<file path="src/rtl/alu_operand_collector.sv">
// -----------------------------------------------------------------------------
// alu_operand_collector
//
// Gathers the operands for one ALU operation, possibly spread over several
// upstream beats. The first beat fixes mode/cmd/cin and therefore which
// operands are needed. Once every needed operand has been seen, the operation
// is issued to the ALU for one cycle. If the missing operands do not arrive
// within TIMEOUT collect cycles, the transaction is dropped and timeout_err
// pulses.
//
// Ports
//   clk, rst          clock, synchronous active-high reset
//   ce                clock enable; ce=0 freezes everything
//   in_valid/in_ready upstream handshake (accept = in_valid & in_ready)
//   in_inp_valid      bit0 = in_opa present, bit1 = in_opb present
//   in_opa, in_opb    operand data
//   in_mode, in_cmd,  command fields (used from the first beat only)
//   in_cin
//   opa, opb, mode,   registered operation presented to the ALU
//   cmd, cin
//   inp_valid         operand mask, nonzero only while issuing
//   out_valid         issue strobe
//   timeout_err       pulse when a partial transaction is dropped
// -----------------------------------------------------------------------------
module alu_operand_collector #(
   parameter int DATA_WIDTH = 8,
   parameter int CMD_WIDTH  = 4,
   parameter int TIMEOUT    = 16
) (
   input  logic                  clk,
   input  logic                  rst,
   input  logic                  ce,
   input  logic                  in_valid,
   output logic                  in_ready,
   input  logic [1:0]            in_inp_valid,
   input  logic [DATA_WIDTH-1:0] in_opa,
   input  logic [DATA_WIDTH-1:0] in_opb,
   input  logic                  in_mode,
   input  logic [CMD_WIDTH-1:0]  in_cmd,
   input  logic                  in_cin,
   output logic [DATA_WIDTH-1:0] opa,
   output logic [DATA_WIDTH-1:0] opb,
   output logic                  mode,
   output logic [CMD_WIDTH-1:0]  cmd,
   output logic                  cin,
   output logic [1:0]            inp_valid,
   output logic                  out_valid,
   output logic                  timeout_err
);

   localparam int CNT_W = $clog2(TIMEOUT + 1);
   localparam logic [CNT_W-1:0] TIMEOUT_CNT = CNT_W'(TIMEOUT);
   localparam logic [CNT_W-1:0] CNT_ONE     = CNT_W'(1);

   typedef enum logic [1:0] {
      IDLE,
      COLLECT,
      ISSUE
   } state_t;

   state_t                r_state;
   logic [CNT_W-1:0]      r_cnt;
   logic [1:0]            r_gathered;
   logic [1:0]            r_req;
   logic [DATA_WIDTH-1:0] r_opaHold;
   logic [DATA_WIDTH-1:0] r_opbHold;
   logic                  r_modeHold;
   logic [CMD_WIDTH-1:0]  r_cmdHold;
   logic                  r_cinHold;

   logic [DATA_WIDTH-1:0] r_opa;
   logic [DATA_WIDTH-1:0] r_opb;
   logic                  r_mode;
   logic [CMD_WIDTH-1:0]  r_cmd;
   logic                  r_cin;
   logic [1:0]            r_inpValid;
   logic                  r_outValid;
   logic                  r_timeoutErr;

   logic                  w_accept;
   logic                  w_start;
   logic [1:0]            w_req;
   logic [1:0]            w_nextHave;
   logic [DATA_WIDTH-1:0] w_nextOpa;
   logic [DATA_WIDTH-1:0] w_nextOpb;
   logic                  w_mode;
   logic [CMD_WIDTH-1:0]  w_cmd;
   logic                  w_cin;
   logic                  w_done;

   // Operands the command actually consumes; unknown codes need nothing,
   // so any non-empty beat completes them immediately.
   function automatic logic [1:0] reqMask(input logic m, input logic [CMD_WIDTH-1:0] c);
      int unsigned code;
      code = 32'(c);
      if (m) begin
         if (code inside {4, 5})                   return 2'b01;
         if (code inside {6, 7})                   return 2'b10;
         if (code inside {[0:3], [8:10]})          return 2'b11;
      end else begin
         if (code inside {6, 8, 9})                return 2'b01;
         if (code inside {7, 10, 11})              return 2'b10;
         if (code inside {[0:5], 12, 13})          return 2'b11;
      end
      return 2'b00;
   endfunction

   // in_ready already folds in ce and the ISSUE stall, so w_accept is the
   // full handshake.
   assign in_ready = ce & (r_state != ISSUE);
   assign w_accept = in_valid & in_ready;
   assign w_start  = w_accept & (r_state == IDLE) & (in_inp_valid != 2'b00);

   // View of the transaction after merging the current beat. In IDLE the
   // beat starts from scratch (absent operands read as zero); in COLLECT it
   // overlays the held copy.
   assign w_req      = (r_state == IDLE) ? reqMask(in_mode, in_cmd) : r_req;
   assign w_nextHave = ((r_state == IDLE) ? 2'b00 : r_gathered) | (w_accept ? in_inp_valid : 2'b00);
   assign w_nextOpa  = (w_accept & in_inp_valid[0]) ? in_opa : ((r_state == IDLE) ? '0 : r_opaHold);
   assign w_nextOpb  = (w_accept & in_inp_valid[1]) ? in_opb : ((r_state == IDLE) ? '0 : r_opbHold);
   assign w_mode     = (r_state == IDLE) ? in_mode : r_modeHold;
   assign w_cmd      = (r_state == IDLE) ? in_cmd  : r_cmdHold;
   assign w_cin      = (r_state == IDLE) ? in_cin  : r_cinHold;
   assign w_done     = ((w_nextHave & w_req) == w_req);

   // Collector FSM. A completing beat is checked before the timeout so that
   // an operand arriving on the last allowed cycle still issues. The ALU-side
   // registers load only on entry to ISSUE and otherwise keep the last
   // issued operation.
   always_ff @(posedge clk) begin
      if (rst) begin
         r_state      <= IDLE;
         r_cnt        <= '0;
         r_gathered   <= 2'b00;
         r_req        <= 2'b00;
         r_opaHold    <= '0;
         r_opbHold    <= '0;
         r_modeHold   <= 1'b0;
         r_cmdHold    <= '0;
         r_cinHold    <= 1'b0;
         r_opa        <= '0;
         r_opb        <= '0;
         r_mode       <= 1'b0;
         r_cmd        <= '0;
         r_cin        <= 1'b0;
         r_inpValid   <= 2'b00;
         r_outValid   <= 1'b0;
         r_timeoutErr <= 1'b0;
      end else if (ce) begin
         r_timeoutErr <= 1'b0;
         case (r_state)
            IDLE: begin
               if (w_start) begin
                  r_gathered <= w_nextHave;
                  r_req      <= w_req;
                  r_opaHold  <= w_nextOpa;
                  r_opbHold  <= w_nextOpb;
                  r_modeHold <= w_mode;
                  r_cmdHold  <= w_cmd;
                  r_cinHold  <= w_cin;
                  if (w_done) begin
                     r_state    <= ISSUE;
                     r_outValid <= 1'b1;
                     r_inpValid <= w_nextHave;
                     r_opa      <= w_nextOpa;
                     r_opb      <= w_nextOpb;
                     r_mode     <= w_mode;
                     r_cmd      <= w_cmd;
                     r_cin      <= w_cin;
                  end else begin
                     r_state <= COLLECT;
                     r_cnt   <= CNT_ONE;
                  end
               end
            end
            COLLECT: begin
               r_gathered <= w_nextHave;
               r_opaHold  <= w_nextOpa;
               r_opbHold  <= w_nextOpb;
               if (w_done) begin
                  r_state    <= ISSUE;
                  r_cnt      <= '0;
                  r_outValid <= 1'b1;
                  r_inpValid <= w_nextHave;
                  r_opa      <= w_nextOpa;
                  r_opb      <= w_nextOpb;
                  r_mode     <= w_mode;
                  r_cmd      <= w_cmd;
                  r_cin      <= w_cin;
               end else if (r_cnt == TIMEOUT_CNT) begin
                  r_state      <= IDLE;
                  r_cnt        <= '0;
                  r_gathered   <= 2'b00;
                  r_opaHold    <= '0;
                  r_opbHold    <= '0;
                  r_timeoutErr <= 1'b1;
               end else begin
                  r_cnt <= r_cnt + CNT_ONE;
               end
            end
            ISSUE: begin
               r_state    <= IDLE;
               r_gathered <= 2'b00;
               r_outValid <= 1'b0;
               r_inpValid <= 2'b00;
            end
            default: begin
               r_state <= IDLE;
            end
         endcase
      end
   end

   assign opa         = r_opa;
   assign opb         = r_opb;
   assign mode        = r_mode;
   assign cmd         = r_cmd;
   assign cin         = r_cin;
   assign inp_valid   = r_inpValid;
   assign out_valid   = r_outValid;
   assign timeout_err = r_timeoutErr;

endmodule

</file>
<file path="config.mk">
export PLATFORM = ihp-sg13g2
export DESIGN_NAME = alu_operand_collector
export DESIGN_NICKNAME = d
export VERILOG_FILES = /design/src/rtl/alu_operand_collector.sv
export SDC_FILE = /design/constraint.sdc
export NUM_CORES = 1
export LEC_CHECK = 0
export BUFFER_PORTS_ARGS = -buffer_cell sg13g2_buf_2
export CAP_MARGIN = 20
export CORE_UTILIZATION = 51
export DETAILED_ROUTE_END_ITERATION = 16
export PLACE_DENSITY_LB_ADDON = 0.08
export SETUP_SLACK_MARGIN = 0.05
export SYNTH_ARGS = -nofsm -noshare
export SYNTH_HDL_FRONTEND = slang
export SYNTH_SLANG_ARGS = --single-unit
</file>
<file path="constraint.sdc">
create_clock -name clk -period 1.6 [get_ports clk]
set_input_delay 0.4 -clock clk [delete_from_list [all_inputs] [get_ports clk]]
set_output_delay 0.4 -clock clk [all_outputs]
set_load 0.005 [all_outputs]
</file>
After elaboration in Yosys (flattened, before gate mapping) --
Index checks and enable logic that the tools add are counted.
Word-level totals: bits in registers 59, output and inout bits 27
Cells by class: add/subtract/negate cells 1, order comparisons 5, equal/unequal tests 18, muxes and demuxes 85, bitwise operators 8, reduce and logical (&&, ||, !) cells 18
Operators with widths (count):
- 8-bit two-way mux | 14
- 8-bit one-hot mux with 2 select lines | 4
- 2-bit two-way mux | 24
- 1-bit two-way mux | 28
- 4-bit equality test (second input constant) | 6
- 5-bit two-way mux | 4
- 4-bit by 3-bit equality test with 1-bit output (second input constant) | 4
- 4-bit two-way mux | 3
- 2-bit one-hot mux with 3 select lines | 2
- 3-bit AND reduction | 4
- 3-bit nonzero test | 4
- 5-bit one-hot mux with 2 select lines | 1
- 2-bit nonzero test | 5
- 4-bit one-hot mux with 2 select lines | 1
- 1-bit AND | 6
- 2-bit != test (second input constant) | 3
- 5-bit by 1-bit adder with 5-bit output (second input constant) | 1
- 5-bit equality test (second input constant) | 1
- 4-bit by 1-bit >= comparator with 1-bit output (second input constant) | 1
- 4-bit >= comparator (second input constant) | 1
- 4-bit by 2-bit less-or-equal comparator with 1-bit output (second input constant) | 1
- 4-bit by 3-bit less-or-equal comparator with 1-bit output (second input constant) | 1
- 4-bit less-or-equal comparator (second input constant) | 1
- 1-bit one-hot mux with 2 select lines | 2
- 11 further kinds | 13

Logic depth before layout (Yosys ltp) --
Gate-level depths: netlist (run 1).
word-level depth 16, gate-level depth with buffers 10, gate-level depth less buffers 7

Worst setup path before layout (run 1) --
OpenSTA, ideal clock, no wires.
path type input to register, start input port in_mode, end register r_opaHold[0], setup time 121 ps, arrival 1474 ps, data required time 1479 ps, setup slack 5 ps, stages 9, path buffers 2, cell sequence mux2_1 > a221oi_1 > nand2_1 > a21oi_2 > o21ai_1 > o21ai_1 > buf_4 > buf_16 > o21ai_1
Between the ends: cells in the longest elaborated chain, start to end 7
RTL lines:
- start, declared | RTL line 38 | input logic in_mode,
- 2-bit two-way mux / 1-bit two-way mux (equally long branches) | RTL line 96 | if (m) begin
- 2-bit two-way mux (*) | RTL line 105 | return 2'b00;
- 2-bit two-way mux (*) | RTL line 117 | assign w_req = (r_state == IDLE) ? reqMask(in_mode, in_cmd) : r_req;
- 2-bit AND | RTL line 124 | assign w_done = ((w_nextHave & w_req) == w_req);
- 2-bit equality test (*) | RTL line 124
- 8-bit two-way mux (*) | RTL line 180 | if (w_done) begin
- 8-bit one-hot mux with 2 select lines (*) | RTL line 151 | case (r_state)
- end signal, assigned | RTL line 156 | r_opaHold <= w_nextOpa;
- end signal, assigned | RTL line 178 | r_opaHold <= w_nextOpa;
- end, declared | RTL line 65 | logic [DATA_WIDTH-1:0] r_opaHold;
Mark *: on every way between the ends. The rest lies on a longest branch, timed or not. A chain may end at the register's enable or synchronous reset.

Worst setup path after layout (run 1) --
start register r_state[0], end register r_mode, in the netlist mode
Between the ends: cells in the longest elaborated chain, start to end 10
RTL lines:
- start, declared | RTL line 61 | state_t r_state;
- start signal, assigned | RTL line 132 | r_state <= IDLE;
- start signal, assigned | RTL line 162 | r_state <= ISSUE;
- start signal, assigned | RTL line 171 | r_state <= COLLECT;
- 2-bit != test | RTL line 110 | assign in_ready = ce & (r_state != ISSUE);
- 1-bit AND | RTL line 110
- 1-bit AND | RTL line 111 | assign w_accept = in_valid & in_ready;
- 2-bit two-way mux | RTL line 118 | assign w_nextHave = ((r_state == IDLE) ? 2'b00 : r_gathered) | (w_accept ? in_inp_valid : 2'b00);
- 2-bit OR | RTL line 118
- 2-bit AND | RTL line 124
- 2-bit equality test | RTL line 124
- 1-bit two-way mux | RTL line 161, 180
- 1-bit two-way mux | RTL line 153 | if (w_start) begin
- 1-bit one-hot mux with 2 select lines | RTL line 151
- end signal, assigned | RTL line 167 | r_mode <= w_mode;
- end signal, assigned | RTL line 187 | r_mode <= w_mode;
- end, declared | RTL line 73 | logic r_mode;
Several ways; a longest one is shown, not always the timed one. The select of a mux whose other input is x is not followed.

==> results of run 1 <==
==> metal layers <==
layer	wire length, um	track usage	share of wire	vias up
Metal4	150	0	0.014	2
Metal2	5910	0.1971	0.54	1225
Metal1	-	-	-	1520
Metal5	9	0	0.00082	-
Metal3	4847	0.1273	0.44	49
==> logic make-up after synthesis <==
group,count (synthesis),synth area share
AND/OR/NAND/NOR,173,0.2714
other,1,0.001267
multiplexers,7,0.02248
buffers and inverters,28,0.05637
AO/OA/AOI/OAI,86,0.1441
flip-flops,59,0.5044
==> cell usage in the layout (no fill, tap or decap), types with 3 or more instances in the layout <==
cell / count
nor2b_1: 3
nor3_1: 17
inv_1: 13
a21o_1: 7
or2_1: 3
nand2_1: 45
buf_2: 63
o21ai_1: 35
nor2_1: 29
buf_1: 32
tiehi: 59
mux2_1: 6
nand3_1: 6
dfrbpq_1: 59
nand4_1: 5
nand2b_1: 10
and2_1: 22
buf_8: 20
a21oi_1: 39
and3_1: 22
==> metrics by stage <==
step | area (sq um) | TNS, ns
global placement | 6777 | -1.413
CTS | 7196 | 0
floorplan | 6151 | 0
detailed placement | 6777 | -3.209
finish | 7210 | 0
global route | 7210 | 0
==> repair_timing <==
item	in CTS	in global routing
setup buffers	0	1
hold buffers	0	0
setup endpoints to repair	0	16
resized for setup	0	1
==> registers in the layout, summed over array words and instances, names as in the netlist, 4 cells and up <==
| name | cells |
|---|---|
| r_cnt | 5 |
| opa | 8 |
| r_opbHold | 8 |
| r_opaHold | 8 |
| opb | 8 |
| cmd | 4 |
| r_cmdHold | 4 |
==> where the power goes <==
group,total (W),switching (W),internal [W]
Sequential,0.00212,0.0000282,0.00209
Combinational,0.000369,0.000207,0.000162
Clock,0.00119,0.000426,0.000761
==> worst max-delay path by stage <==
stage / to / slack [ns] / cells past startpoint
floorplan: r_opbHold[4] / 0.04 / 9
global placement: cmd[3] / -0.11 / 11
detailed placement: cmd[3] / -0.14 / 11
CTS: cmd[3] / 0.11 / 9
global route: opa[5] / 0.08 / 9
finish: mode / 0.19 / 9
==> final cells by class <==
type	count	area [sq um]
inverter	8	43.55
timing repair buffer	100	912.6
sequential	59	2890
multi-input combinational	266	2517
fill	553	3567
clock inverter	5	27.22
clock buffer	17	391.9
tie	59	428.2
==> critical path, stage by stage, from the launching register on <==
cell and delay, ns:
dfrbpq_1 0.21, nand2b_2 0.11, and2_2 0.13, and3_1 0.20, nor3_2 0.08, nor3_2 0.10, buf_1 0.19, buf_8 0.13
nand2_1 0.05, a21oi_1 0.08
==> out/qor.yml, run 1 <==
pwr:
  power_leakage_nw: 259.5
  p_total_w: 0.003673
  p_per_area_nw_per_um2: 509.4
  peakVddDrop_mv: 4.783
sta:
  tightest_slew_ns: 0.2174
  finalSetupViolCount: 0
  finClkSkew_ns: 0.003001
  worst_slack_ns: 0.1863
  post-route-period-util: 0.8835
  relSlewSlack: 0.9133
  hold_ws_ns: 0.2494
  fmax_ghz: 0.7074
  finalHoldViolCount: 0
  rsz0062_at_grt: "false"
  drv_fanout: 1
  slew_violations: 0
  min_period_ns: 1.414
clock_tree:
  ctsHtreeMaxLevel: 4
  root_buffer: "buf_4"
  numCtsBuffers: 17
  cts_sinks: 59
  clk_path_buf_depth: 2
  cts_tree: "built"
  clock_latency_ns: 0.33
  clk_pin_slew_ns: 0.03
global_routing:
  grt_pass1_wl_um: 17560
  grt_overflow: 0
  track_usage: 0.07913
  antenna_found_initial: 0
  grt_max_degree: 17
  grt_pass1_vias: 2893
detailed_routing:
  initialDrtViolationCount: 130
  wl_um: 10920
  vias: 2796
  drt_pass1_iterations: 4
  antenna_left: 0
  routedWlPerCell_um: 21.24
  via_per_inst: 5.440
  drc: 0
critical_path:
  cp-end-kind: "register"
  r2r-end: "mode"
  cp-start-kind: "register"
  crit_type: "reg -> reg"
  crit_path_max_fanout: 8
  crit_arrival_ns: 1.62
  reg2reg_depth: 9
  r2r_slack_ns: 0.19
  rr_startpoint: "r_state[0]"
  startpoint: "r_state[0]"
  cp.required_ns: 1.80
place:
  hpwl_um: 8437
  place_inst: 491
  port_buffers: 54
  place.gp.congestion: 0.4736
  post-place-ws_ns: -0.1414
synthesis:
  yosys_warnings: 1
  synth_area_per_cell_sq_um: 16.19
  ys_types: 34
  ys_seq_area_frac: 0.5044
  synthTopCellsByArea: "dfrbpq_1, a21oi_1, nand2_1"
  synth_top_area_cell: "dfrbpq_1"
  synth_area_sq_um: 5730
  synth_top_area_share: 0.5044
  synth.ff_latch_count: 59
  ys.flop_type: "dfrbpq_1"
  yosysMostFrequentCell: "dfrbpq_1"
  ys_top_cells_by_count: "dfrbpq_1, nand2_1, a21oi_1, o21ai_1, nor2_1"
  syn-instance-count: 354
hold_path:
  hold_depth: 3
  hp-class: "in -> reg"
  min_from: "in_cin"
  hold_end: "r_cinHold"
die:
  initial_utilization: 0.5316
  die-area_sq_um: 19880
  io_pins: 55
  rows: 27
  core_area_sq_um: 10780
  die_x_um: 141.0
  nWellTaps: 0
  die_h_um: 141.0
run:
  drv_cap: 0
finish:
  drive_gt1_frac: 0.1848
  diodes: 0
  area_delta_synth_final_pct: 25.84
  fin_nets: 539
  final_cells: 514
  utilization: 0.6690
run_status:
  violations: "max-fanout violations"
  status: "complete, but fails checks"
No activity file was read; power rests on OpenSTA's default activity.
==> run 2: changes to the inputs <==
==> constraint.sdc (replaced) <==
create_clock -name clk -period 1.8 [get_ports clk]
set_input_delay 0.45 -clock clk [delete_from_list [all_inputs] [get_ports clk]]
set_output_delay 0.45 -clock clk [all_outputs]
set_load 0.005 [all_outputs]
==> run 2 against run 1 <==
Compared with the run above: critical path type is now in -> reg; wire length shrank 1.3%; largest power group unchanged; the run still ends with max-fanout violations unresolved; core utilization shrank 0.76 points; sequential power shrank 11%; cell count shrank 1.4%; die area is the same; combinational power shrank 14%.
==> out/qor.yml, run 2 (synthesis results as in run 1) <==
global_routing:
  grt_pass1_vias: 2912
  track_usage: 0.07760
  grt_overflow: 0
  antenna_found_initial: 0
  grt_pass1_wl_um: 17330
  grt_max_degree: 17
critical_path:
  rr_startpoint: "r_state[0]"
  cp-end-kind: "register"
  crit_path_max_fanout: 8
  r2r_slack_ns: 0.24
  cp-start-kind: "input port"
  reg2reg_depth: 9
  cp.required_ns: 2.00
  crit_arrival_ns: 1.77
  crit_type: "in -> reg"
  r2r-end: "opa[6]"
detailed_routing:
  route.metal3.wl_um: 4697
  antenna_left: 0
  drt-metal2-wl_um: 5851
  via_per_inst: 5.533
  drt_pass1_iterations: 4
  routedWlPerCell_um: 21.25
  drc: 0
  wl_um: 10770
  dr_wl_metal4_um: 223
  vias: 2805
  initialDrtViolationCount: 146
run_status:
  violations: "max-fanout violations"
  status: "complete, but fails checks"
clock_tree:
  cts_tree: "built"
  clock_latency_ns: 0.33
  numCtsBuffers: 17
  cts_sinks: 59
  clk_pin_slew_ns: 0.03
  root_buffer: "buf_4"
  hold_buffers: 0
  clk_path_buf_depth: 2
  ctsHtreeMaxLevel: 4
  post-cts-setup-buffer-count: 0
  cts_resized: 0
sta:
  relSlewSlack: 0.8462
  slew_violations: 0
  tightest_slew_ns: 0.3857
  finalSetupViolCount: 0
  hold_ws_ns: 0.2837
  min_period_ns: 1.562
  fmax_ghz: 0.6402
  drv_fanout: 1
  finalHoldViolCount: 0
  tns_ns: 0
  rsz0062_at_grt: "false"
  post-route-period-util: 0.8678
  finClkSkew_ns: 0.002167
finish:
  fillers: 580
  drive_gt1_frac: 0.1755
  utilization: 0.6614
  final_cell_area_sq_um: 7129
  most-common-layout-cells: "dfrbpq_1, tiehi, buf_2"
  fin_nets: 532
  area_delta_synth_final_pct: 24.41
  diodes: 0
hold_path:
  hp-class: "reg -> reg"
  min_from: "r_opaHold[1]"
  hold_depth: 2
  hold_end: "r_opaHold[1]"
place:
  place_area_sq_um: 6710
  hpwl_um: 8282
  port_buffers: 54
  place.gp.congestion: 0.4662
die:
  io_pins: 55
  core_area_sq_um: 10780
  rows: 27
  die_x_um: 141.0
  die-area_sq_um: 19880
  nWellTaps: 0
  die_h_um: 141.0
  initial_utilization: 0.5316
pwr:
  peakVddDrop_mv: 5.621
  p_per_area_nw_per_um2: 457.0
  power_leakage_nw: 260.8
run:
  drv_cap: 0
run 2: cell types whose count changed in the layout (fill, tap and decap cells not counted):
| cell | change |
|---|---|
| buf_1 | -2 |
| buf_2 | -4 |
| nor3_2 | -1 |
| buf_8 | -1 |
| nor3_1 | +1 |
run 2: critical path, cell delays in order:
cell and delay, ns:
buf_2 0.06, buf_2 0.10, nand3_1 0.09, and2_1 0.10, a221oi_1 0.17, nor3_2 0.09
nor3_1 0.19, buf_2 0.18, buf_1 0.17, nor2_1 0.07, nor3_1 0.09
run 2: area by class of cell:
class	instances	area (sq um)	area share
inverters	8	43.55	0.006108
clock buffers	17	391.9	0.05498
flip-flops and latches	59	2890	0.4054
repair buffers	93	838.3	0.1176
tie cells	59	428.2	0.06007
multi-input cells	266	2509	0.3520
clock inverters	5	27.22	0.003818
run 2: through the flow:
step           total power (W)  cells  worst slack (ns)
2_1_floorplan         0.002102    412            0.1545
3_3_place_gp          0.002209    485         -0.004210
3_5_place_dp          0.002216    485          -0.09768
4_1_cts               0.003275    507            0.2430
5_1_grt               0.003379    507            0.1184
6_report              0.003258    507            0.2379
run 2: where the power goes:
group	internal (W)	total, W	switching, W
registers	0.00186	0.00188	0.0000263
logic	0.000138	0.000319	0.000181
clock network	0.000677	0.00106	0.000378
run 2: layer usage:
| metal | global-route usage | share of wire |
|---|---|---|
| Metal2 | 0.2002 | 0.54 |
| Metal3 | 0.1185 | 0.44 |
| Metal4 | 0.001405 | 0.021 |
| Metal5 | 0 | 0 |
run 2: worst max path at each step:
stage | startpoint | end | slack (ns) | cells after the start
after floorplan | in_mode | r_opaHold[0] | 0.15 | 9
after global placement | in_cmd[3] | r_opbHold[1] | -0.004 | 10
after detailed placement | in_mode | opa[6] | -0.1 | 11
after CTS | in_mode | opa[6] | 0.24 | 11
after global routing | in_mode | opb[0] | 0.12 | 11
final | in_mode | opa[6] | 0.24 | 11
==> run 3: changes to the inputs <==
--- a/config.mk
+++ b/config.mk
@@ -7,6 +7,7 @@
 export LEC_CHECK = 0
 export BUFFER_PORTS_ARGS = -buffer_cell sg13g2_buf_2
 export CAP_MARGIN = 20
+export CORE_MARGIN = 22
 export CORE_UTILIZATION = 51
 export DETAILED_ROUTE_END_ITERATION = 16
 export PLACE_DENSITY_LB_ADDON = 0.08
==> constraint.sdc (replaced) <==
create_clock -name clk -period 1.8 [get_ports clk]
set_input_delay 0.18 -clock clk [delete_from_list [all_inputs] [get_ports clk]]
set_output_delay 0.18 -clock clk [all_outputs]
set_load 0.005 [all_outputs]
==> run 3 against run 2 <==
Compared with the run above: the flow still finishes with violations (max-fanout violations); design area is 1.5% lower; core utilization is 0.98 points lower; setup slack worse by 0.030 ns; flip-flop and latch count unchanged; global-route usage shrank 1.0 points; clock skew up 0.00089 ns; critical endpoint is now r_opaHold[2].
==> out/qor.yml, run 3 (synthesis results as in run 1) <==
global_routing:
  grt_pass1_wl_um: 16860
  grt_overflow: 0
  grt_pass1_vias: 2836
  grt_max_degree: 17
  antenna_found_initial: 0
  track_usage: 0.06729
sta:
  fmax_ghz: 0.6282
  slew_violations: 0
  tightest_slew_ns: 0.3812
  drv_fanout: 1
  finalSetupViolCount: 0
  worst_slack_ns: 0.2082
  finClkSkew_ns: 0.003053
  tns_ns: 0
  rsz0062_at_grt: "false"
  min_period_ns: 1.592
  relSlewSlack: 0.8480
  finalHoldViolCount: 0
  post-route-period-util: 0.8843
critical_path:
  crit_path_max_fanout: 8
  cp.required_ns: 1.99
  cp-end-kind: "register"
  cpMostUsedCell: "o21ai_1"
  crit_type: "reg -> reg"
  worst-path-buf-inv: 2
  crit_slowest_cell: "buf_1"
  cpLargestDelayFamily: "simple AND/OR/NAND/NOR gates"
  cp_slowest_stage_delay_ns: 0.22
  cp_cell_sequence: "nand2b_2, and2_2, and3_1, nor3_2, buf_1, o21ai_1, o21ai_1, buf_1, o21ai_1"
  cp-start-kind: "register"
  crit_arrival_ns: 1.79
detailed_routing:
  drt_pass1_iterations: 4
  via_per_inst: 5.531
  wl_um: 10600
  routedWlPerCell_um: 21.16
  antenna_left: 0
  initialDrtViolationCount: 137
  drc: 0
  vias: 2771
run_status:
  status: "complete, but fails checks"
  violations: "max-fanout violations"
finish:
  most-common-layout-cells: "dfrbpq_1, tiehi, buf_2"
  diodes: 0
  final_cells: 501
  drive_gt1_frac: 0.1637
  fin_nets: 526
  area_delta_synth_final_pct: 22.58
  utilization: 0.6517
  fillers: 570
  final_cell_area_sq_um: 7024
die:
  die-area_sq_um: 22500
  die_h_um: 150.0
  io_pins: 55
  nWellTaps: 0
  die_x_um: 150.0
  initial_utilization: 0.5316
  rows: 27
  core_area_sq_um: 10780
clock_tree:
  cts_tree: "built"
  post-cts-setup-buffer-count: 0
  ctsHtreeMaxLevel: 4
  clock_latency_ns: 0.32
  clk_pin_slew_ns: 0.03
  root_buffer: "buf_4"
  numCtsBuffers: 17
  clk_path_buf_depth: 2
  cts_sinks: 59
place:
  place_inst: 479
  post-place-ws_ns: 0.1498
  place.gp.congestion: 0.4873
  hpwl_um: 8240
  place_area_sq_um: 6603
  port_buffers: 54
pwr:
  switching_share: 0.1778
  p_comb_frac: 0.094
  power_frac_seq: 0.582
  power_leakage_nw: 265.6
  p_int_w: 0.002660
  switchingPower_w: 0.0005752
  p_clk_frac: 0.324
  peakVddDrop_mv: 4.215
  p_per_area_nw_per_um2: 460.6
run:
  drv_cap: 0
hold_path:
  hp-class: "in -> reg"
[run 3: cell count changes in the layout (fill, tap and decap cells not counted)]
cell	delta
buf_2	-3
buf_1	+1
buf_8	-3
buf_4	-1
[run 3: worst reg2reg max path: cells and delay by family (launching register included)]
family	cells	stage delay, ns
buf+inv	2	0.36
simple gates	4	0.51
compound gates	3	0.39
flops	1	0.21
[run 3: worst paths after layout]
kind                     start           end  slack, ns  cells after the start
setup / recovery    r_state[0]  r_opaHold[2]       0.21                      9
hold / removal          in_cin     r_cinHold       0.04                      3
setup reg to reg    r_state[0]  r_opaHold[2]       0.21                      9
hold reg to reg   r_opaHold[4]  r_opaHold[4]       0.28                      2
[run 3: per-layer routing]
metal | vias up | track usage | wire length, um
Metal3 | 53 | 0.1054 | 4654
Metal5 | - | 0 | 0
Metal2 | 1222 | 0.1719 | 5702
Metal1 | 1496 | - | -
Metal4 | 0 | 0 | 246
[run 3: repair_timing]
| action | in CTS | in global routing |
|---|---|---|
| gates resized for setup | 0 | 1 |
| hold buffers | 0 | 0 |
| setup endpoints to repair | 0 | 1 |
[run 3: metrics by stage]
step / hold slack, ns / total power, W
after floorplan: 0.2612 / 0.002102
after global placement: 0.2707 / 0.002193
after detailed placement: 0.2760 / 0.002200
after CTS: 0.02080 / 0.003256
after global routing: 0.01008 / 0.003353
final: 0.03804 / 0.003235
[run 3: final cells by class]
type,count,area [sq um],share of cell area
flip-flops and latches,59,2890,0.4115
multi-input cells,266,2509,0.3573
repair buffers,87,733.0,0.1044
tie cells,59,428.2,0.06097
clock buffers,17,391.9,0.05580
inverters,8,43.55,0.006200
clock inverters,5,27.22,0.003875
[run 3: power by group through the flow]
stage,clock [W],combinational (W),sequential (W)
finish,0.00105,0.000305,0.00188
global route,0.00113,0.000341,0.00189
CTS,0.00107,0.000304,0.00188
detailed placement,0,0.000301,0.00190
global placement,0,0.000297,0.00190
floorplan,0,0.000208,0.00189
